--- config.mk ---
export PLATFORM = asap7
export DESIGN_NAME = calc_sequencer_flat
export DESIGN_NICKNAME = d
export VERILOG_FILES = /design/src/rtl/calc_sequencer_if.sv /design/src/rtl/calc_sequencer.sv /design/src/flat_wrapper.sv
export SDC_FILE = /design/constraint.sdc
export NUM_CORES = 1
export LEC_CHECK = 0
export ABC_AREA = 1
export BUFFER_PORTS_ARGS = -buffer_cell BUFx4_ASAP7_75t_R
export CAP_MARGIN = 20
export CORE_UTILIZATION = 64
export CORNER = TC
export CTS_CLUSTER_DIAMETER = 10
export DETAILED_ROUTE_END_ITERATION = 10
export HOLD_SLACK_MARGIN = 3.0
export PLACE_DENSITY = 0.89
export SYNTH_ARGS = -nofsm -noshare
export SYNTH_HDL_FRONTEND = slang
export SYNTH_SLANG_ARGS = --single-unit
--- constraint.sdc ---
# times in ps, capacitances in fF
create_clock -name clock -period 700 [get_ports clock]
set_input_delay 210 -clock clock [delete_from_list [all_inputs] [get_ports clock]]
set_output_delay 210 -clock clock [all_outputs]
set_load 2 [all_outputs]
--- src/rtl/calc_sequencer_if.sv ---
// calc_sequencer keypad/datapath bundle.
// master = sequencer side, slave = keypad + datapath side.
interface calc_sequencer_if #(
  parameter int MAX_DIGITS = 4
) ();
  localparam int CW = $clog2(MAX_DIGITS + 1);

  logic [3:0]    value;
  logic          key_valid;
  logic          tick;
  logic          reset;
  logic          digit_en;
  logic          sel_b;
  logic          chainA;
  logic          loadR;
  logic [1:0]    op;
  logic          IUAU;
  logic          entry;
  logic [CW-1:0] digit_cnt;
  logic          err;

  modport master (
    input  value, key_valid,
    output tick, reset, digit_en, sel_b, chainA, loadR,
    output op, IUAU, entry, digit_cnt, err
  );

  modport slave (
    output value, key_valid,
    input  tick, reset, digit_en, sel_b, chainA, loadR,
    input  op, IUAU, entry, digit_cnt, err
  );
endinterface

--- src/rtl/calc_sequencer.sv ---
// Keypad-driven calculator control: tick divider, key edge detect, FSM.
// Define CALC_CHAIN_EN to let A/B/C in SHOW chain the result into A.
module calc_sequencer #(
  parameter int DIV        = 100000,
  parameter int MAX_DIGITS = 4
) (
  input logic            clock,
  input logic            clearA,
  calc_sequencer_if.master bus
);
  localparam int CW = $clog2(MAX_DIGITS + 1);
  localparam int DW = $clog2(DIV);
  localparam logic [DW-1:0] DIV_LAST = DW'(DIV - 1);
  localparam logic [CW-1:0] MAX_CNT  = CW'(MAX_DIGITS);

  typedef enum logic [2:0] {
    S_IDLE, S_ENTER_A, S_ENTER_B, S_EXEC, S_SHOW
  } state_t;

  state_t        state_q, state_d;
  logic [DW-1:0] div_q, div_d;
  logic          tick_q, tick_d;
  logic          key_prev_q, key_prev_d;
  logic          reset_q, reset_d;
  logic          digit_en_q, digit_en_d;
  logic          sel_b_q, sel_b_d;
  logic          loadR_q, loadR_d;
  logic [1:0]    op_q, op_d;
  logic          iuau_q, iuau_d;
  logic          entry_q, entry_d;
  logic [CW-1:0] cnt_q, cnt_d;
  logic          err_q, err_d;
`ifdef CALC_CHAIN_EN
  logic          chain_q, chain_d;
`endif

  logic evt, is_digit, is_op, is_clr, is_eq, go_idle;

  assign evt      = tick_q & bus.key_valid & ~key_prev_q;
  assign is_digit = bus.value <= 4'd9;
  assign is_op    = (bus.value == 4'hA) || (bus.value == 4'hB) ||
                    (bus.value == 4'hC);
  assign is_clr   = bus.value == 4'hD;
  assign is_eq    = bus.value == 4'hF;

  // Free-running divider; tick fires the cycle after the wrap value.
  always_comb begin
    div_d      = (div_q == DIV_LAST) ? '0 : div_q + 1'b1;
    tick_d     = (div_q == DIV_LAST);
    key_prev_d = tick_q ? bus.key_valid : key_prev_q;
  end

  // Next state and registered outputs, evaluated only on ticks.
  always_comb begin
    state_d    = state_q;
    reset_d    = reset_q;
    digit_en_d = 1'b0;
    loadR_d    = 1'b0;
    sel_b_d    = sel_b_q;
    op_d       = op_q;
    iuau_d     = iuau_q;
    entry_d    = entry_q;
    cnt_d      = cnt_q;
    err_d      = err_q;
    go_idle    = 1'b0;
`ifdef CALC_CHAIN_EN
    chain_d    = 1'b0;
`endif
    if (tick_q) begin
      case (state_q)
        S_IDLE: begin
          state_d = S_ENTER_A;
          reset_d = 1'b1;
          entry_d = 1'b1;
          sel_b_d = 1'b0;
          iuau_d  = 1'b0;
          cnt_d   = '0;
        end
        S_ENTER_A, S_ENTER_B: begin
          if (evt) begin
            unique case (1'b1)
              is_digit: begin
                if (cnt_q < MAX_CNT) begin
                  digit_en_d = 1'b1;
                  cnt_d      = cnt_q + 1'b1;
                end else begin
                  err_d = 1'b1;
                end
              end
              is_op: begin
                op_d    = 2'(bus.value - 4'hA);
                if (state_q == S_ENTER_A) begin
                  cnt_d   = '0;
                  sel_b_d = 1'b1;
                  state_d = S_ENTER_B;
                end
              end
              is_clr: go_idle = 1'b1;
              is_eq: begin
                if (state_q == S_ENTER_B) begin
                  state_d = S_EXEC;
                  entry_d = 1'b0;
                  loadR_d = 1'b1;
                end
              end
              default: ;
            endcase
          end
        end
        S_EXEC: begin
          state_d = S_SHOW;
          iuau_d  = 1'b1;
          entry_d = 1'b1;
        end
        S_SHOW: begin
          if (evt) begin
            unique case (1'b1)
              is_digit, is_clr: go_idle = 1'b1;
              is_op: begin
`ifdef CALC_CHAIN_EN
                chain_d = 1'b1;
                op_d    = 2'(bus.value - 4'hA);
                cnt_d   = '0;
                sel_b_d = 1'b1;
                iuau_d  = 1'b0;
                state_d = S_ENTER_B;
`endif
              end
              default: ;
            endcase
          end
        end
        default: go_idle = 1'b1;
      endcase
    end
    if (go_idle) begin
      state_d = S_IDLE;
      reset_d = 1'b0;
      entry_d = 1'b0;
      sel_b_d = 1'b0;
      iuau_d  = 1'b0;
      cnt_d   = '0;
      err_d   = 1'b0;
    end
  end

  // State and output registers; async clear cuts any in-flight pulse.
  always_ff @(posedge clock or negedge clearA) begin
    if (!clearA) begin
      state_q    <= S_IDLE;
      div_q      <= '0;
      tick_q     <= 1'b0;
      key_prev_q <= 1'b1;
      reset_q    <= 1'b0;
      digit_en_q <= 1'b0;
      sel_b_q    <= 1'b0;
      loadR_q    <= 1'b0;
      op_q       <= 2'b00;
      iuau_q     <= 1'b0;
      entry_q    <= 1'b0;
      cnt_q      <= '0;
      err_q      <= 1'b0;
`ifdef CALC_CHAIN_EN
      chain_q    <= 1'b0;
`endif
    end else begin
      state_q    <= state_d;
      div_q      <= div_d;
      tick_q     <= tick_d;
      key_prev_q <= key_prev_d;
      reset_q    <= reset_d;
      digit_en_q <= digit_en_d;
      sel_b_q    <= sel_b_d;
      loadR_q    <= loadR_d;
      op_q       <= op_d;
      iuau_q     <= iuau_d;
      entry_q    <= entry_d;
      cnt_q      <= cnt_d;
      err_q      <= err_d;
`ifdef CALC_CHAIN_EN
      chain_q    <= chain_d;
`endif
    end
  end

  assign bus.tick      = tick_q;
  assign bus.reset     = reset_q;
  assign bus.digit_en  = digit_en_q;
  assign bus.sel_b     = sel_b_q;
  assign bus.loadR     = loadR_q;
  assign bus.op        = op_q;
  assign bus.IUAU      = iuau_q;
  assign bus.entry     = entry_q;
  assign bus.digit_cnt = cnt_q;
  assign bus.err       = err_q;
`ifdef CALC_CHAIN_EN
  assign bus.chainA    = chain_q;
`else
  assign bus.chainA    = 1'b0;
`endif
endmodule

--- src/flat_wrapper.sv ---
// flat-port wrapper written by rule: the top's interface ports become plain ports
module calc_sequencer_flat 
#(
  parameter int DIV        = 100000,
  parameter int MAX_DIGITS = 4
)
  (clock, clearA, bus_value, bus_key_valid, bus_tick, bus_reset, bus_digit_en, bus_sel_b, bus_chainA, bus_loadR, bus_op, bus_IUAU, bus_entry, bus_digit_cnt, bus_err);
  calc_sequencer_if #(.MAX_DIGITS(MAX_DIGITS)) bus_i ();
  input logic clock;
  input logic clearA;
  input wire logic [$bits(bus_i.value)-1:0] bus_value;
  input wire logic [$bits(bus_i.key_valid)-1:0] bus_key_valid;
  output wire logic [$bits(bus_i.tick)-1:0] bus_tick;
  output wire logic [$bits(bus_i.reset)-1:0] bus_reset;
  output wire logic [$bits(bus_i.digit_en)-1:0] bus_digit_en;
  output wire logic [$bits(bus_i.sel_b)-1:0] bus_sel_b;
  output wire logic [$bits(bus_i.chainA)-1:0] bus_chainA;
  output wire logic [$bits(bus_i.loadR)-1:0] bus_loadR;
  output wire logic [$bits(bus_i.op)-1:0] bus_op;
  output wire logic [$bits(bus_i.IUAU)-1:0] bus_IUAU;
  output wire logic [$bits(bus_i.entry)-1:0] bus_entry;
  output wire logic [$bits(bus_i.digit_cnt)-1:0] bus_digit_cnt;
  output wire logic [$bits(bus_i.err)-1:0] bus_err;
  assign bus_i.value = bus_value;
  assign bus_i.key_valid = bus_key_valid;
  assign bus_tick = bus_i.tick;
  assign bus_reset = bus_i.reset;
  assign bus_digit_en = bus_i.digit_en;
  assign bus_sel_b = bus_i.sel_b;
  assign bus_chainA = bus_i.chainA;
  assign bus_loadR = bus_i.loadR;
  assign bus_op = bus_i.op;
  assign bus_IUAU = bus_i.IUAU;
  assign bus_entry = bus_i.entry;
  assign bus_digit_cnt = bus_i.digit_cnt;
  assign bus_err = bus_i.err;
  calc_sequencer #(.DIV(DIV), .MAX_DIGITS(MAX_DIGITS)) u_core (.clock(clock), .clearA(clearA), .bus(bus_i));
endmodule
==> results of run 1 <==
[cells by family (layout without fill, tap and decap cells)]
| group | after synthesis | count (layout) | synth area share, % |
|---|---|---|---|
| other cells | 2 | 35 | 0.287 |
| simple gates | 87 | 87 | 30.0 |
| buf+inv | 47 | 71 | 7.81 |
| xor+xnor | 10 | 10 | 5.27 |
| flops | 34 | 34 | 42.3 |
| compound gates | 38 | 38 | 14.3 |
[area by class of cell]
type	count	share of cell area, %
repair buffers	19	5.45
inverters	44	5.86
flip-flops and latches	34	36.2
well taps	50	4.10
multi-input cells	135	42.4
clock inverters	2	0.451
tie cells	35	4.30
clock buffers	6	1.23
[final timing paths]
kind	start	endpoint	slack [ps]	depth (start not counted)
min in group asynchronous	clearA	u_core.div_q[12]$_DFF_PN0_	164	1
worst max-delay path	bus_value[2]	u_core.bus.digit_cnt[0]$_DFFE_PN0P_	264	11
max in group asynchronous	clearA	u_core.key_prev_q$_DFFE_PN1P_	484	1
worst min-delay path	u_core.div_q[0]$_DFF_PN0_	u_core.div_q[0]$_DFF_PN0_	54	0
worst max register to register	u_core.state_q[1]$_DFFE_PN0P_	u_core.bus.digit_cnt[0]$_DFFE_PN0P_	312	11
worst min register to register	u_core.div_q[0]$_DFF_PN0_	u_core.div_q[0]$_DFF_PN0_	54	0
[power by group through the flow]
stage,logic [uW],registers (uW),clock network [uW]
2_1_floorplan,5.69,34.8,0
5_1_grt,8.68,33.6,31.8
3_3_place_gp,8.09,34.8,0
3_5_place_dp,8.15,34.8,0
4_1_cts,8.18,33.6,30.2
6_report,8.20,33.6,29.7
[layer usage]
metal,vias to the layer above,track usage (%)
M1,767,-
M2,1033,16.9
M3,95,16.5
M4,21,2.38
M5,0,2.60
M6,0,0
M7,-,0
[cell usage after synthesis, types with 3 or more instances]
| cell type | count | area [um^2] |
|---|---|---|
| AOI21x1 | 8 | 0.933 |
| NAND3x1 | 7 | 1.12 |
| AND2x2 | 10 | 0.875 |
| NAND2x2 | 5 | 0.729 |
| OR3x1 | 6 | 0.525 |
| INVx1 | 39 | 1.71 |
| AND4x1 | 4 | 0.408 |
| OAI21x1 | 10 | 1.17 |
| INVx3 | 3 | 0.219 |
| NOR2x1 | 21 | 1.84 |
| NAND2x1 | 14 | 1.22 |
| AO21x1 | 8 | 0.700 |
| XOR2x2 | 10 | 1.60 |
| OA21x2 | 6 | 0.612 |
| AND3x1 | 13 | 1.14 |
| DFFASRHQNx1 | 34 | 12.9 |
[placed cells by master, fill, tap and decap left out, types with 2 or more instances in the layout]
cell	instances
NOR2x2	2
AOI21x1	8
OR3x1	6
TIEHIx1	34
AND2x2	10
INVx3	4
BUFx2	6
AND5x1	2
NAND2x1	14
OAI21x1	10
NAND2x2	5
INVx1	39
DFFASRHQNx1	34
NOR3x2	2
OA21x2	6
NOR2x1	21
AND4x1	4
AO21x1	8
NAND3x1	7
AND3x1	13
BUFx4	19
XOR2x2	10
[state kept, by name, indices dropped and copies added, names as in the netlist, 2 cells and up]
name / flops
u_core.bus.op: 2
u_core.state_q: 3
u_core.bus.digit_cnt: 3
u_core.div_q: 17
[through the flow]
stage / total power, uW / worst slack [ps]
final: 71.6 / 264
after global placement: 42.9 / 215
after floorplan: 40.5 / 251
after global routing: 74.0 / 256
after detailed placement: 43.0 / 208
after CTS: 72.0 / 265
==> summary.txt, run 1 <==
Finish
  – Nets: 281
  – Area grow syn2layout: 16.9%
  – Sequential cell area: 12.9 um^2
  – Post-route cell area: 35.6 um^2
  – Util after Layout: 76.9%
  – Filler instances: 230
  – Ant. Diodes: 0
  – Non-filler cells, final: 325
  – Share of cells above drive strength 1: 24.7%
  – Footprint of the multi-input gates: 15.1 um^2

Synthesis
  – Mapped Cells: 218
  – Distinct cells, synth: 32
  – Sequential share of the synthesized area: 42.3%
  – Syn_area_per_cell: 0.140 um^2
  – Synthesized area: 30.4 um^2
  – Prevailing post-synth register cell: DFFASRHQNx1
  – Ys async rst share: 100%
  – Count of state elements after synthesis: 34
  – Yosys warnings: 1

STA
  – Pins Over Slew Limit: 0
  – RSZ-0062 raised after global routing: false
  – Slew margin rel.: 63.3%
  – Worst-Margin Slew: 117 ps
  – Tmin final: 436 ps
  – Achievable clock frequency: 2300 MHz
  – Fin crit share: 62.2%
  – Hold_ws: 53.9 ps
  – TNS Setup: 0 ps
  – Final Setup Violations: 0
  – Final hold viol count: 0
  – Clk_skew: 5.71 ps

Floorplanning
  – Die X-Extent: 8.90 um
  – Placeable Area: 46.3 um^2
  – Ports: 21
  – Initial Utilization: 65.8%
  – Die ar.: 79.1 um^2
  – Rows: 25
  – Die Y: 8.90 um

CTS
  – Post CTS Setup Buffer Count: 0
  – TritonCTS clock tree: done
  – Clock sinks: 34
  – Worst-skew pair later-pin latency: 53 ps
  – CTS Buf Count: 5
  – Post-CTS sizing: 0
  – CTS max path bufs: 2
  – Hold Buf Count CTS: 0
  – CTS H-Tree Depth: 2
  – Root buffer cell: BUFx2
  – Clock transition at path regs: 32 ps

Setup path
  – CP peak stage delay: 38 ps
  – Worst Path Buf+Inv: 1
  – Maximum fanout along the worst path: 7
  – CP endpoint kind: register
  – Crit path kind: in -> reg
  – Req. time, crit path: 735 ps
  – Startpoint class of the critical path: input port
  – Crit path cell chain: BUFx4 -> NAND2x1 -> OR3x1 -> OAI21x1 -> AOI21x1 -> OAI21x1 -> NOR2x1 -> NOR2x1 -> NAND2x2 -> OAI21x1 -> NAND2x2
  – Critical path's slowest cell: AOI21x1
  – CP delay by family, top: simple AND/OR/NAND/NOR gates
  – CP arrival: 471 ps
  – Most frequent CP cell: OAI21x1

Drt
  – DR WL M3: 245 um
  – Post-route DRC: 0
  – DRT M2 WL: 163 um
  – Drt initial violations: 42
  – Drt wl/cell: 1.42 um
  – Uppermost layer routed: M5
  – DR vias: 1,916
  – 1st-pass router iterations: 2
  – Via density: 5.90
  – M4 WL: 40 um
  – Final wirelength: 463 um
  – Final ANT Viol Nets: 0

Global route
  – Remaining global-route overflow: 0
  – First-pass GRT wire length: 792 um
  – GRT Util Overall: 7.87%
  – Largest net degree at the start of global routing: 35
  – Vias in the first global route: 1,832

Power and ir drop
  – Net Sw Power: 25.9 uW
  – Comb pwr share: 11.5%
  – P_leak: 0.0278 uW
  – Pwr Density: 2010 mW/mm^2
  – VDD IR max: 0.579 mV
  – Clock share of power: 41.6%
  – Switching Share: 36.2%
  – Power Internal: 45.6 uW
  – Flop pwr share: 47.0%

Hold path
  – Hold Path Class: reg -> reg

Run
  – Max cap viols: 0

Place
  – IO Port Bufs: 19
  – DPL Wire Length: 373 um
  – Dpl cells: 317
  – Placer Congestion: 0.528
  – Placed instance area: 35.0 um^2

Status
  – Outcome: completed
No activity file was read; power rests on OpenSTA's default activity.
==> run 2, diff against run 1 <==
ABC_AREA = 0   (was 1)
CORE_UTILIZATION = 53   (was 64)
PLACE_DENSITY = 0.8   (was 0.89)
clock period = 370 ps   (was 700 ps; I/O delays follow)
==> run 2 against run 1 <==
Worst setup slack lost 250 ps. Total power grew 100%. Clock power grew 140%. Global-route usage shrank 1.0 points. Sequential cell count is the same. Critical path depth shrank 3. Area after synthesis shrank 13%. Combinational power grew 23%. Largest cell class is now registers. Largest power group is now the clock network.
==> summary.txt, run 2 <==
CTS
  – CTS H-Tree Depth: 2 (unchanged)
  – CTS Buf Count: 5 (unchanged)
  – TritonCTS clock tree: done
  – Post-CTS sizing: 0 (unchanged)
  – Worst-skew pair later-pin latency: 51 ps (-2 ps)
  – Clock transition at path regs: 32 ps (about the same)
  – Root buffer cell: BUFx2
  – Clock sinks: 34 (unchanged)
  – Post CTS Setup Buffer Count: 0 (unchanged)
  – Hold Buf Count CTS: 0 (unchanged)
  – CTS max path bufs: 2 (unchanged)

Drt
  – Drt initial violations: 26 (-38%)
  – Via density: 6.01 (+1.9%)
  – Post-route DRC: 0 (unchanged)
  – DR vias: 1,730 (-9.7%)
  – 1st-pass router iterations: 3 (+1)
  – Final ANT Viol Nets: 0 (unchanged)
  – Final wirelength: 400 um (-14%)
  – Drt wl/cell: 1.39 um (-2.5%)

Synthesis
  – Synth top cells by count: 34 x DFFASRHQNx1, 24 x INVx1, 14 x NAND2x1
  – Compound-Gate Fraction of Synth Area: 15.8% (+1.5 points)
  – Simple-Gate Fraction of Synth Area: 22.3% (-7.7 points)
  – XOR/XNOR Fraction of Synth Area: 6.70% (+1.4 points)
  – Area share of the leading cell type in the synthesized netlist: 48.9% (+6.6 points)
  – Synthesized area: 26.3 um^2 (-13%)
  – Count of state elements after synthesis: 34 (unchanged)
  – Largest family of logic cells by synthesized area: simple AND/OR/NAND/NOR gates
  – Most numerous cell in the Yosys netlist: DFFASRHQNx1
  – Prevailing post-synth register cell: DFFASRHQNx1
  – Post-synthesis adder-cell area fraction: 0% (unchanged)
  – Distinct cells, synth: 26 (-19%)
  – Syn_area_per_cell: 0.146 um^2 (+4.8%)
  – Sequential share of the synthesized area: 48.9% (+6.6 points)
  – Synth area leaders: DFFASRHQNx1 49%, XOR2x2 5.5%, NAND2x1 4.6%
  – Mapped Cells: 180 (-17%)
  – Ys async rst share: 100% (unchanged)
  – Leading area contributor after synthesis: DFFASRHQNx1
  – Yosys warnings: 1 (unchanged)

STA
  – Final Setup Violations: 0 (unchanged)
  – Achievable clock frequency: 2790 MHz
  – Slew margin rel.: 74.0% (+11 points)
  – Fin crit share: 97.0%
  – Tmin final: 359 ps
  – Pins Over Slew Limit: 0 (unchanged)
  – Worst-Margin Slew: 83.1 ps (-34.2 ps)
  – RSZ-0062 raised after global routing: false
  – Clk_skew: 4.89 ps (-0.829 ps)
  – Final hold viol count: 0 (unchanged)
  – Hold_ws: 56.6 ps (+2.73 ps)
  – TNS Setup: 0 ps (unchanged)

Floorplanning
  – Die X-Extent: 9.05 um (+1.7%)
  – Ports: 21 (unchanged)
  – Initial Utilization: 55.6% (-10 points)
  – Rows: 25 (unchanged)
  – Placeable Area: 47.4 um^2 (+2.4%)
  – Die ar.: 81.9 um^2 (+3.5%)
  – Die Y: 9.05 um (+1.7%)

Finish
  – Ant. Diodes: 0 (unchanged)
  – Max reg flops: 17 (unchanged)
  – Area grow syn2layout: 21.2%
  – Top reg by flops: u_core.div_q
  – Share of cells above drive strength 1: 28.6% (+3.8 points)
  – Nets: 244 (-13%)
  – Commonest cells after routing, fill and taps aside: 34 x DFFASRHQNx1, 34 x TIEHIx1, 24 x INVx1, 19 x BUFx4, 14 x NAND2x1
  – Non-filler cells, final: 288 (-11%)

Power and ir drop
  – Comb pwr share: 7.0% (-4.5 points)
  – Final Power: 145 uW (+100%)
  – Flop pwr share: 44.2% (-2.8 points)
  – Net Sw Power: 41.7 uW (+61%)
  – Power Internal: 103 uW (+130%)
  – P_leak: 0.0260 uW (-6.3%)
  – VDD IR max: 1.46 mV (+150%)
  – Pwr Density: 4550 mW/mm^2 (+130%)
  – Switching Share: 28.7% (-7.5 points)
  – Clock share of power: 48.8% (+7.2 points)

Run
  – Max cap viols: 0 (unchanged)

Setup path
  – Maximum fanout along the worst path: 4 (-3)
  – Req. time, crit path: 403 ps (-332 ps)
  – CP endpoint kind: register
  – Startpoint class of the critical path: register
  – Crit path kind: reg -> reg
  – CP arrival: 392 ps (-78 ps)

Global route
  – First-pass GRT wire length: 708 um (-11%)
  – Remaining global-route overflow: 0 (unchanged)
  – Largest net degree at the start of global routing: 35 (unchanged)
  – Vias in the first global route: 1,620 (-12%)
  – GRT Util Overall: 6.88% (-1.0 points)

Place
  – Placer Congestion: 0.520 (-1.5%)
  – DPL Wire Length: 319 um (-14%)
  – IO Port Bufs: 19 (unchanged)
  – Dpl cells: 280 (-12%)

Hold path
  – Hold Path Class: reg -> reg

Status
  – Outcome: completed
[run 2: metal layers]
layer  GRT usage, %  vias up  wire length, um
M7                0        -                0
M6                0        0                0
M5             2.22        0               16
M4             2.33       20               34
M3             14.0       90              200
M2             15.1      937              148
M1                -      683                -
[run 2: worst paths after layout]
kind | startpoint | to | slack (ps) | cells after the start
min in group asynchronous | clearA | u_core.div_q[12]$_DFF_PN0_ | 69 | 1
worst max register to register | u_core.div_q[3]$_DFF_PN0_ | u_core.div_q[15]$_DFF_PN0_ | 11 | 8
worst min-delay path | u_core.bus.reset$_DFFE_PN0P_ | u_core.bus.reset$_DFFE_PN0P_ | 57 | 1
max in group asynchronous | clearA | u_core.key_prev_q$_DFFE_PN1P_ | 256 | 1
worst max-delay path | u_core.div_q[3]$_DFF_PN0_ | u_core.div_q[15]$_DFF_PN0_ | 11 | 8
worst min register to register | u_core.bus.reset$_DFFE_PN0P_ | u_core.bus.reset$_DFFE_PN0P_ | 57 | 1
[run 2: layout make-up]
class	instances	area [um^2]
multi-input cells	113	11.8
fillers	255	15.5
flip-flops and latches	34	12.9
well taps	50	1.46
clock buffers	8	0.816
tie cells	35	1.53
inverters	24	1.05
repair buffers	24	2.38
[run 2: worst max-delay path, cell delays in order (launching register included)]
cell and delay [ps]:
DFFASRHQNx1 71, OR5x1 52, OR4x1 47, OR2x2 33, OR5x1 43, BUFx3 24, OR3x1 33, NAND2x1 12
AND3x1 25
[run 2: kinds of logic (layout without fill, tap and decap cells)]
family / Yosys count / count (layout)
simple gates: 64 / 64
xor+xnor: 11 / 11
compound gates: 38 / 38
buf+inv: 31 / 56
other cells: 2 / 35
flops: 34 / 34
[run 2: power groups by stage]
stage	clock [uW]	combinational, uW	sequential [uW]
final	70.8	10.1	64.2
after global routing	74.6	10.9	64.1
after CTS	72.2	10.1	64.2
after detailed placement	0	10.1	66.5
after global placement	0	10.0	66.5
after floorplan	0	5.84	66.5
[run 2: metrics by stage]
stage | utilization [%] | setup WS (ps) | area (um^2)
3_5_place_dp | 65.7 | 16.2 | 31.1
6_report | 67.4 | 11.0 | 31.9
5_1_grt | 67.4 | 1.09 | 31.9
4_1_cts | 67.4 | 11.3 | 31.9
3_3_place_gp | 65.7 | 17.1 | 31.1
2_1_floorplan | - | -8.06 | 27.8
